==> src/rtl/serial_subtractor_ctrl_pkg.sv <==
// Shared types for the bit-serial subtractor controller.
package serial_subtractor_ctrl_pkg;

  typedef enum logic [1:0] {
    S_IDLE  = 2'd0,
    S_SHIFT = 2'd1,
    S_DONE  = 2'd2
  } state_t;

  // Bit counter width; a 1-bit counter is the floor even for tiny operands.
  function automatic int count_width(input int width);
    return (width > 1) ? $clog2(width) : 1;
  endfunction

endpackage

==> src/rtl/serial_subtractor_ctrl_cell.sv <==
// One-bit subtractor datapath: a full subtractor built from two half subtractors.
module half_subtractor_cell (
  input  logic x,
  input  logic y,
  output logic d,
  output logic b
);
  assign d = x ^ y;
  assign b = ~x & y;
endmodule

module full_subtractor_cell (
  input  logic x,
  input  logic y,
  input  logic bin,
  output logic d,
  output logic bout
);
  logic d1, b1, b2;

  half_subtractor_cell u_hs0 (.x(x),  .y(y),   .d(d1), .b(b1));
  half_subtractor_cell u_hs1 (.x(d1), .y(bin), .d(d),  .b(b2));

  assign bout = b1 | b2;
endmodule

==> src/rtl/serial_subtractor_ctrl.sv <==
// Bit-serial A - B: one full subtractor cell reused LSB first, borrow held in a flop.
module serial_subtractor_ctrl
  import serial_subtractor_ctrl_pkg::*;
#(
  parameter int WIDTH = 8
) (
  input  logic             clk,
  input  logic             rst_n,
  input  logic             start,
  input  logic [WIDTH-1:0] a,
  input  logic [WIDTH-1:0] b,
  output logic             busy,
  output logic             done,
  output logic [WIDTH-1:0] diff,
  output logic             borrow_out
);
  localparam int CW = count_width(WIDTH);
  localparam logic [CW-1:0] LAST_BIT = CW'(WIDTH - 1);

  state_t           state_reg;
  logic [WIDTH-1:0] a_sr_reg;
  logic [WIDTH-1:0] b_sr_reg;
  logic [WIDTH-2:0] res_sr_reg;
  logic             borrow_reg;
  logic [CW-1:0]    count_reg;

  logic             cell_d;
  logic             cell_bout;
  logic [WIDTH-1:0] res_next;

  full_subtractor_cell u_cell (
    .x    (a_sr_reg[0]),
    .y    (b_sr_reg[0]),
    .bin  (borrow_reg),
    .d    (cell_d),
    .bout (cell_bout)
  );

  // The result bit enters at the MSB; after WIDTH shifts bit 0 of res_next is the LSB.
  assign res_next = {cell_d, res_sr_reg};

  always_ff @(posedge clk or negedge rst_n) begin
    if (!rst_n) begin
      state_reg  <= S_IDLE;
      a_sr_reg   <= '0;
      b_sr_reg   <= '0;
      res_sr_reg <= '0;
      borrow_reg <= 1'b0;
      count_reg  <= '0;
      busy       <= 1'b0;
      done       <= 1'b0;
      diff       <= '0;
      borrow_out <= 1'b0;
    end else begin
      case (state_reg)
        S_IDLE: begin
          done <= 1'b0;
          if (start) begin
            a_sr_reg   <= a;
            b_sr_reg   <= b;
            borrow_reg <= 1'b0;
            count_reg  <= '0;
            busy       <= 1'b1;
            state_reg  <= S_SHIFT;
          end
        end
        S_SHIFT: begin
          res_sr_reg <= res_next[WIDTH-1:1];
          a_sr_reg   <= a_sr_reg >> 1;
          b_sr_reg   <= b_sr_reg >> 1;
          borrow_reg <= cell_bout;
          count_reg  <= count_reg + 1'b1;
          if (count_reg == LAST_BIT) begin
            diff       <= res_next;
            borrow_out <= cell_bout;
            done       <= 1'b1;
            state_reg  <= S_DONE;
          end
        end
        default: begin
          // S_DONE: one-cycle result pulse, then back to IDLE regardless of start.
          done      <= 1'b0;
          busy      <= 1'b0;
          state_reg <= S_IDLE;
        end
      endcase
    end
  end

endmodule

==> config.mk <==
export PLATFORM = ihp-sg13g2
export DESIGN_NAME = serial_subtractor_ctrl
export DESIGN_NICKNAME = d
export VERILOG_FILES = /design/src/rtl/serial_subtractor_ctrl_pkg.sv /design/src/rtl/serial_subtractor_ctrl_cell.sv /design/src/rtl/serial_subtractor_ctrl.sv
export SDC_FILE = /design/constraint.sdc
export NUM_CORES = 1
export LEC_CHECK = 0
export ABC_CLOCK_PERIOD_IN_PS = 1000
export BUFFER_PORTS_ARGS = -buffer_cell sg13g2_buf_2
export CAP_MARGIN = 0
export CORE_AREA = 22 22 104 107
export DETAILED_ROUTE_END_ITERATION = 16
export DIE_AREA = 0 0 126 129
export HOLD_SLACK_MARGIN = 0.05
export PLACE_DENSITY = 0.76
export SLEW_MARGIN = 20
export SYNTH_ARGS = -nofsm -noshare
export SYNTH_HDL_FRONTEND = slang
export SYNTH_HIERARCHICAL = 1
export SYNTH_SLANG_ARGS = --single-unit
==> constraint.sdc <==
create_clock -name clk -period 1 [get_ports clk]
set_clock_uncertainty 0.15 [all_clocks]
set_input_delay 0.2 -clock clk [delete_from_list [all_inputs] [get_ports clk]]
set_output_delay 0.2 -clock clk [all_outputs]
set_load 0.03 [all_outputs]
**Word-level counts from Yosys, hierarchy flattened**

Index checks and enable logic that the tools add are counted.

- Add/sub/neg operators: 1
- Multiply operators: 0
- Div/mod/pow operators: 0
- Order comparisons: 0
- Eq/ne operators: 4
- Shift operators: 0
- Muxes and demuxes: 15
- Bitwise operators: 8
- Reductions and logical operators: 6

Operator list:

| operator | count |
|---|---|
| $pmux 8 s2 | 2 |
| $mux 8 | 2 |
| $reduce_and 2->1 | 4 |
| $pmux 3 s2 | 1 |
| $mux 1 | 4 |
| $mux 2 | 2 |
| $ne 2x2->1 const B | 2 |
| $pmux 1 s2 | 2 |
| $pmux 2 s2 | 1 |
| $add 3x1->3 const B | 1 |
| $eq 3x3->1 const B | 1 |
| $mux 3 | 1 |
| $not 1->1 | 3 |
| $and 1x1->1 | 2 |
| $eq 2x1->1 const B | 1 |
| $logic_not 2->1 | 1 |
| $reduce_bool 2->1 | 1 |
| $xor 1x1->1 | 2 |
| $or 1x1->1 | 1 |

- Register bits after elaboration: 40
- Latch bits: 0
- Bits in writable memories: 0
- Bits in read-only memories: 0
- Input port bits: 19
- Memories kept: 0

**Logic depth before layout (Yosys ltp)**

Gate-level depths: netlist of the first run.

- Depth after elaboration: 5
- Mapped depth: 6
- Mapped depth without buffers: 5

**Modules after synthesis**

Netlist of the first run, hierarchy kept.

Modules (own cells, without submodules):

| module | instances | cells each | area an instance (µm²) | sequential area each (µm²) |
|---|---|---|---|---|
| serial_subtractor_ctrl | 1 | 123 | 3,213.2 | 1,959.6 |
| half_subtractor_cell | 2 | 2 | 23.6 | 0.0 |
| full_subtractor_cell | 1 | 1 | 9.1 | 0.0 |

**Worst setup path before layout of the first run**

OpenSTA, ideal clock, no wires.

- Kind: register -> register
- Start point: reg state_reg[1]
- End point: reg a_sr_reg[0]
- Library setup time: 0.122 ns
- Arrival: 0.742 ns
- Slack: -0.014 ns
- Stages on the path, launching flop included: 6
- Clock period less this slack: 1.014 ns
- Cells stage by stage: dfrbpq_1 -> nand2b_2 -> buf_8 -> buf_16 -> mux2_1 -> mux2_1

- Longest elaborated chain between the ends: 3
- Elaborated cells on any way between the ends: 6
- Classes of those cells: 2 x eq/ne; 1 x mux; 3 x reduce/logical

Ends and longest elaborated chain:

| item | RTL line | text |
|---|---|---|
| from (decl) | serial_subtractor_ctrl.sv:20 | `state_t state_reg;` |
| from (signal assigned) | serial_subtractor_ctrl.sv:44 | `state_reg <= S_IDLE;` |
| from (signal assigned) | serial_subtractor_ctrl.sv:64 | `state_reg <= S_SHIFT;` |
| from (signal assigned) | serial_subtractor_ctrl.sv:77 | `state_reg <= S_DONE;` |
| $eq 2x1->1 or $logic_not 2->1 (tied branches) | serial_subtractor_ctrl.sv:55 | `case (state_reg)` |
| $reduce_bool 2->1 (no source line) or $ne 2x2->1 (tied branches) | -- |  |
| $reduce_and 2->1 (no source line) | -- |  |
| to (signal assigned) | serial_subtractor_ctrl.sv:69 | `a_sr_reg <= a_sr_reg >> 1;` |
| to (decl) | serial_subtractor_ctrl.sv:21 | `logic [WIDTH-1:0] a_sr_reg;` |

Several ways; a longest one is shown, not always the timed one.
A chain may end at the register's enable or synchronous reset.

**Worst setup path after layout of the first run**

- Start point: reg state_reg[1]
- End point: reg diff[6]

- Longest elaborated chain between the ends: 2

Ends and longest elaborated chain:

| item | RTL line | text |
|---|---|---|
| $eq 2x1->1 | serial_subtractor_ctrl.sv:55 |  |
| $reduce_and 2->1 (no source line) | -- |  |
| to (signal assigned) | serial_subtractor_ctrl.sv:74 | `diff <= res_next;` |
| to (decl) | serial_subtractor_ctrl.sv:14 | `output logic [WIDTH-1:0] diff,` |

Every way passes these cells.

==> results of run 1 <==
area by class of cell:
type	count	area share [%]
multi-input combinational	76	28.56
inverter	6	0.8333
sequential	40	50.09
timing repair buffer	58	15.88
clock buffer	16	4.630
what timing repair did:
action	in CTS	in global routing
hold buffers	2	0
endpoints found under the hold margin	2	0
setup buffers	1	6
resized for setup	1	4
pin swaps	1	2
endpoints found under the setup margin	18	29
cloned	0	0
Yosys cell counts (all sizes together):
| cell | number | share of area, % |
|---|---|---|
| a21o | 1 | 0.39 |
| o21ai | 6 | 1.7 |
| nand2b | 3 | 1.0 |
| dfrbpq | 40 | 60 |
| a22oi | 4 | 1.3 |
| nor2b | 2 | 0.55 |
| inv | 6 | 1.0 |
| buf | 6 | 5.0 |
| or2 | 1 | 0.28 |
| a21oi | 4 | 1.1 |
| xor2 | 2 | 0.89 |
| nand2 | 3 | 0.67 |
| nor2 | 4 | 1.0 |
| mux2 | 44 | 25 |
| nand3 | 2 | 0.55 |
worst paths after layout:
check / start / to / slack (ps) / depth (start not counted)
worst min-delay path: a[7] / a_sr_reg[7]$_DFFE_PN0P_ / 90 / 3
worst max register to register: state_reg[1]$_DFFE_PN0P_ / diff[6]$_DFFE_PN0P_ / -20 / 4
worst min register to register: busy$_DFFE_PN0P_ / busy$_DFFE_PN0P_ / 140 / 2
worst max-delay path: state_reg[1]$_DFFE_PN0P_ / diff[6]$_DFFE_PN0P_ / -20 / 4
min in group asynchronous: rst_n / a_sr_reg[6]$_DFFE_PN0P_ / 420 / 2
max in group asynchronous: rst_n / b_sr_reg[3]$_DFFE_PN0P_ / 30 / 4
power breakdown:
part / switching [mW] / internal, mW
logic: 0.775 / 1.12
clock network: 0.346 / 0.408
registers: 0.271 / 3.17
total: 1.39 / 4.69
placed cells by master (no fill, tap or decap), types with 2 or more instances in the layout:
| master | count |
|---|---|
| nand2b_1 | 2 |
| dfrbpq_1 | 38 |
| nor2b_1 | 2 |
| a21oi_1 | 4 |
| buf_4 | 11 |
| o21ai_1 | 6 |
| mux2_1 | 40 |
| xor2_1 | 2 |
| a22oi_1 | 4 |
| nor2_1 | 2 |
| dlygate4sd3_1 | 2 |
| buf_2 | 30 |
| inv_1 | 6 |
| nand3_1 | 2 |
| mux2_2 | 4 |
| dfrbpq_2 | 2 |
| nor2_2 | 2 |
| nand2_1 | 3 |
| buf_8 | 7 |
| buf_1 | 24 |
cell families after synthesis:
| group | Yosys count | share of synthesized area, % |
|---|---|---|
| and+or+nand+nor | 15 | 4.051 |
| DFF | 40 | 59.94 |
| muxes | 44 | 24.64 |
| AOI/OAI and AO/OA | 15 | 4.491 |
| xor gates and xnor gates | 2 | 0.8879 |
| buffers and inverters | 12 | 5.994 |
layer usage:
layer   global-route usage [%]  part of all wire [%]  vias to the layer above
Metal1                       -                     -                      614
Metal2                   12.29                    54                      497
Metal3                   6.967                    45                        6
Metal4                       0                  0.89                        0
Metal5                       0                     0                        -
worst max-delay path, cell delays in order (launching register included):
cell      delay (ps)
dfrbpq_2         190
nand2b_2         170
nor2_2           120
buf_8            120
mux2_1           160
through the flow:
stage | util [%] | power, mW | TNS, ps | hold slack (ps) | area (um2)
floorplan | - | 4.883 | 0 | 119.2 | 3271
global placement | 53.48 | 5.213 | -605.8 | 128.9 | 3629
detailed placement | 53.48 | 5.286 | -751.1 | 126.9 | 3629
CTS | 56.87 | 6.086 | -243.4 | 69.93 | 3859
global route | 57.75 | 6.389 | -1045 | 65.68 | 3919
finish | 57.75 | 6.086 | -127.1 | 88.31 | 3919
==> results_dict.tcl, run 1 <==
set metrics [dict create \
    grt_pass1_wl_um 8064 \
    violations "setup timing" \
    die_area_um2 16250 \
    num_rows 22 \
    die_y_um 129 \
    tightest_slew_ps 185.5 \
    dp_hpwl_um 3742 \
    syn_nets 147 \
    io_buffers 29 \
    gp_congestion 0.5252 \
    grt.overflow.total 0 \
    drv_fanout 0 \
    placedCellCount 171 \
    cts_buffer_depth 2 \
    start_util_pct 48.18 \
    antenna_left 0 \
    setup_viol 9 \
    htreeDepth 3 \
    syn_to_final_growth_pct 19.87 \
    cp_max_fo 8 \
    cp-end-kind "register" \
    tritoncts "done" \
    wl_per_cell_um 25.18 \
    path_clk_slew_ps 40 \
    hold_viol_final 0 \
    drt_first_pass_iters 4 \
    n_fill_cell 351 \
    synth.avg_cell_area_um2 25.54 \
    route.detailed.drc 0 \
    final_layout_size_suffix_gt1_share_pct 29.59 \
    vdd_drop_max_v 0.009341 \
    crit_type "register to register" \
    ys_seq_elements 40 \
    tapCellCount 0 \
    period_minus_slack_ps 1021 \
    powerDensity_nw_per_um2 1553 \
    drv_slew 0 \
    metal3_length_um 2218 \
    clock-sinks 40 \
    drt_wl_total_um 4936 \
    cp.required_ps 950 \
    metal2_length_um 2673 \
    rsz0062_at_grt "true" \
    ys_types 19 \
    antenna_found_initial 0 \
    ioPinCount 30 \
    synth_cells 128 \
    dieWidth_um 126 \
    fmax_mhz 979.5 \
    min_path_type "input pin to register" \
    synth_seq_area_share_pct 59.94 \
    critPathLaunchType "register" \
    status "finished with violations" \
    final_cells 196 \
    insertion_delay_ps 220 \
    fin_ws_ps -20.89 \
    finalNetCount 210 \
    routed_via_density 5.699 \
    max_cap_violations 0 \
    p_leak_nw 206.5 \
    multiInputGateArea_um2 1119 \
    fin_crit_sh_pct 102.1 \
    grt_pass1_vias 1224 \
    grt_max_degree 9 \
    grt_use_total_pct 4.625 \
    core_um2 6786 \
    cts_buffers 9 \
    seqCellArea_um2 1963 \
    root_buffer "buf_4" \
    worstPathArrival_ps 980 \
    num_antenna_cells 0 \
    drtIter0Drc 43 \
    vias 1117 \
    dr_wl_metal4_um 44 \
    yosysWarnings 6 \
    place_ws_ps -66.60 \
    slew_headroom_pct 92.60 \
    synthesis.area_um2 3270 \
]
Note: power is estimated with default switching activity, not from simulation.
==> run 2, diff against run 1 <==
--- a/config.mk
+++ b/config.mk
@@ -5,14 +5,15 @@
 export SDC_FILE = /design/constraint.sdc
 export NUM_CORES = 1
 export LEC_CHECK = 0
-export ABC_CLOCK_PERIOD_IN_PS = 1000
+export ABC_CLOCK_PERIOD_IN_PS = 1010
 export BUFFER_PORTS_ARGS = -buffer_cell sg13g2_buf_2
 export CAP_MARGIN = 0
-export CORE_AREA = 22 22 104 107
+export CORE_AREA = 22 22 101 104
 export DETAILED_ROUTE_END_ITERATION = 16
-export DIE_AREA = 0 0 126 129
+export DIE_AREA = 0 0 123 126
+export GPL_TIMING_DRIVEN = 0
 export HOLD_SLACK_MARGIN = 0.05
-export PLACE_DENSITY = 0.76
+export PLACE_DENSITY = 0.78
 export SLEW_MARGIN = 20
 export SYNTH_ARGS = -nofsm -noshare
 export SYNTH_HDL_FRONTEND = slang
==> constraint.sdc (replaced) <==
create_clock -name clk -period 1.01 [get_ports clk]
set_clock_uncertainty 0.15 [all_clocks]
set_input_delay 0.202 -clock clk [delete_from_list [all_inputs] [get_ports clk]]
set_output_delay 0.202 -clock clk [all_outputs]
set_load 0.03 [all_outputs]
==> run 2 against run 1 <==
The run still ends with setup timing unresolved; highest routed layer unchanged; first-iteration DRC count grew 72%; clock-buffer cell count is the same; critical endpoint is now diff[1]$_DFFE_PN0P_; worst hold slack lost 28 ps; power grew 6.5%; cell area grew 6.8%; largest power group unchanged; core utilization grew 9.2 points; cell count grew 2.0%; routed wire length grew 14%; clock power is essentially flat.
==> results_dict.tcl, run 2 (synthesized netlist as in run 1, its figures left out) <==
set metrics [dict create \
    die_y_um 126 \
    gp_congestion 0.4966 \
    drv_fanout 0 \
    antenna_found_initial 0 \
    cp_max_fo 8 \
    critPathLaunchType "register" \
    finalNetCount 214 \
    route.detailed.drc 0 \
    crit_type "register to register" \
    drtIter0Drc 74 \
    syn_to_final_growth_pct 28.02 \
    hold_slack_ps 60.57 \
    vdd_drop_max_v 0.01198 \
    fin_ws_ps -87.49 \
    final_layout_size_suffix_gt1_share_pct 33.00 \
    crit_path_end "diff[1]$_DFFE_PN0P_" \
    root_buffer "buf_4" \
    grt_use_total_pct 5.225 \
    antenna_left 0 \
    status "finished with violations" \
    dp_hpwl_um 3960 \
    most-common-layout-cells "40 x mux2_1, 36 x dfrbpq_1, 31 x buf_2, 24 x buf_1, 9 x buf_4" \
    r2r-end "diff[1]$_DFFE_PN0P_" \
    grt_pass1_vias 1297 \
    clock-sinks 40 \
    p_total_mw 6.484 \
    violations "setup timing" \
    vias 1159 \
    rsz0062_at_grt "true" \
    insertion_delay_ps 220 \
    die_area_um2 15500 \
    tightest_slew_ps 248.0 \
    post_dp_cell_area_um2 3614 \
    io_buffers 29 \
    cts_buffer_depth 2 \
    tapCellCount 0 \
    hold_start "b[7]" \
    tritoncts "done" \
    fmax_mhz 911.2 \
    ioPinCount 30 \
    finalInstanceArea_um2 4186 \
    routed_via_density 5.795 \
    cp.required_ps 960 \
    wl_per_cell_um 28.12 \
    setup_viol 24 \
    path_clk_slew_ps 40 \
    grt_pass1_wl_um 8863 \
    fin_util_pct 66.99 \
    layout_commonest_cell "mux2_1" \
    drt_wl_total_um 5623 \
    p_leak_nw 168.7 \
    core_um2 6249 \
    reg2reg_from "state_reg[0]$_DFFE_PN0P_" \
    worstPathArrival_ps 1040 \
    grt.overflow.total 0 \
    num_rows 21 \
    cts_buffers 9 \
    hold_viol_final 0 \
    cp-end-kind "register" \
    dieWidth_um 123 \
    r2r_slack_ps -90 \
    start_util_pct 52.32 \
    min_path_type "input pin to register" \
    fin_crit_sh_pct 108.7 \
    num_antenna_cells 0 \
    max_cap_violations 0 \
    powerDensity_nw_per_um2 1549 \
    drt_first_pass_iters 4 \
    rr_worst_depth 7 \
    crit_path_start "state_reg[0]$_DFFE_PN0P_" \
    drv_slew 0 \
    grt_max_degree 9 \
    period_minus_slack_ps 1097 \
    htreeDepth 3 \
    slew_headroom_pct 90.11 \
]
[run 2: changes by cell type in the layout (fill, tap and decap cells not counted), sizes merged]
cell         change
dlygate4sd3      -1
buf              +5
[run 2: stage by stage]
step,setup WS (ps),TNS [ps],cells
floorplan,24.56,0,128
global placement,-66.52,-2478,157
detailed placement,-619.4,-11480,168
CTS,-78.88,-1269,199
global route,-127.5,-2575,200
finish,-87.49,-1660,200
[run 2: metal layers]
layer   GRT usage, %  routed length (um)
Metal2         14.16                3306
Metal3         7.652                2279
Metal4             0                  37
Metal5             0                   0
[run 2: report_power, final]
| group | internal, mW | total [mW] | switching (mW) |
|---|---|---|---|
| registers | 3.15 | 3.45 | 0.302 |
| logic | 1.43 | 2.28 | 0.846 |
| clock network | 0.404 | 0.757 | 0.352 |
[run 2: worst max-delay path, stage by stage, from the launching register on]
cell and delay, ps:
dfrbpq_2 210, buf_8 80, nand2b_2 60, buf_8 90, nor2_2 70, buf_8 90, buf_16 70, mux2_1 160
[run 2: how the worst min path moves through the flow]
stage | to | slack, ps | cells after the start
global placement | busy$_DFFE_PN0P_ | 120 | 2
CTS | b_sr_reg[7]$_DFFE_PN0P_ | 50 | 3
finish | b_sr_reg[7]$_DFFE_PN0P_ | 60 | 3
floorplan | busy$_DFFE_PN0P_ | 120 | 1
global route | b_sr_reg[7]$_DFFE_PN0P_ | 50 | 3
detailed placement | busy$_DFFE_PN0P_ | 130 | 2
[run 2: layout make-up]
class	instances	area, um2
buffer	6	185.1
clock buffer	16	181.4
fill	272	2063
inverter	6	34.47
multi-input combinational	76	1123
sequential	40	1967
timing repair buffer	56	694.9
[run 2: timing repair]
action                     4_1_cts  5_1_grt
hold buffers                     1        0
setup endpoints to repair       33       33
setup buffers                   14        2
gates resized for setup         28        5
pin swaps                        3        2
hold endpoints to repair         1        0
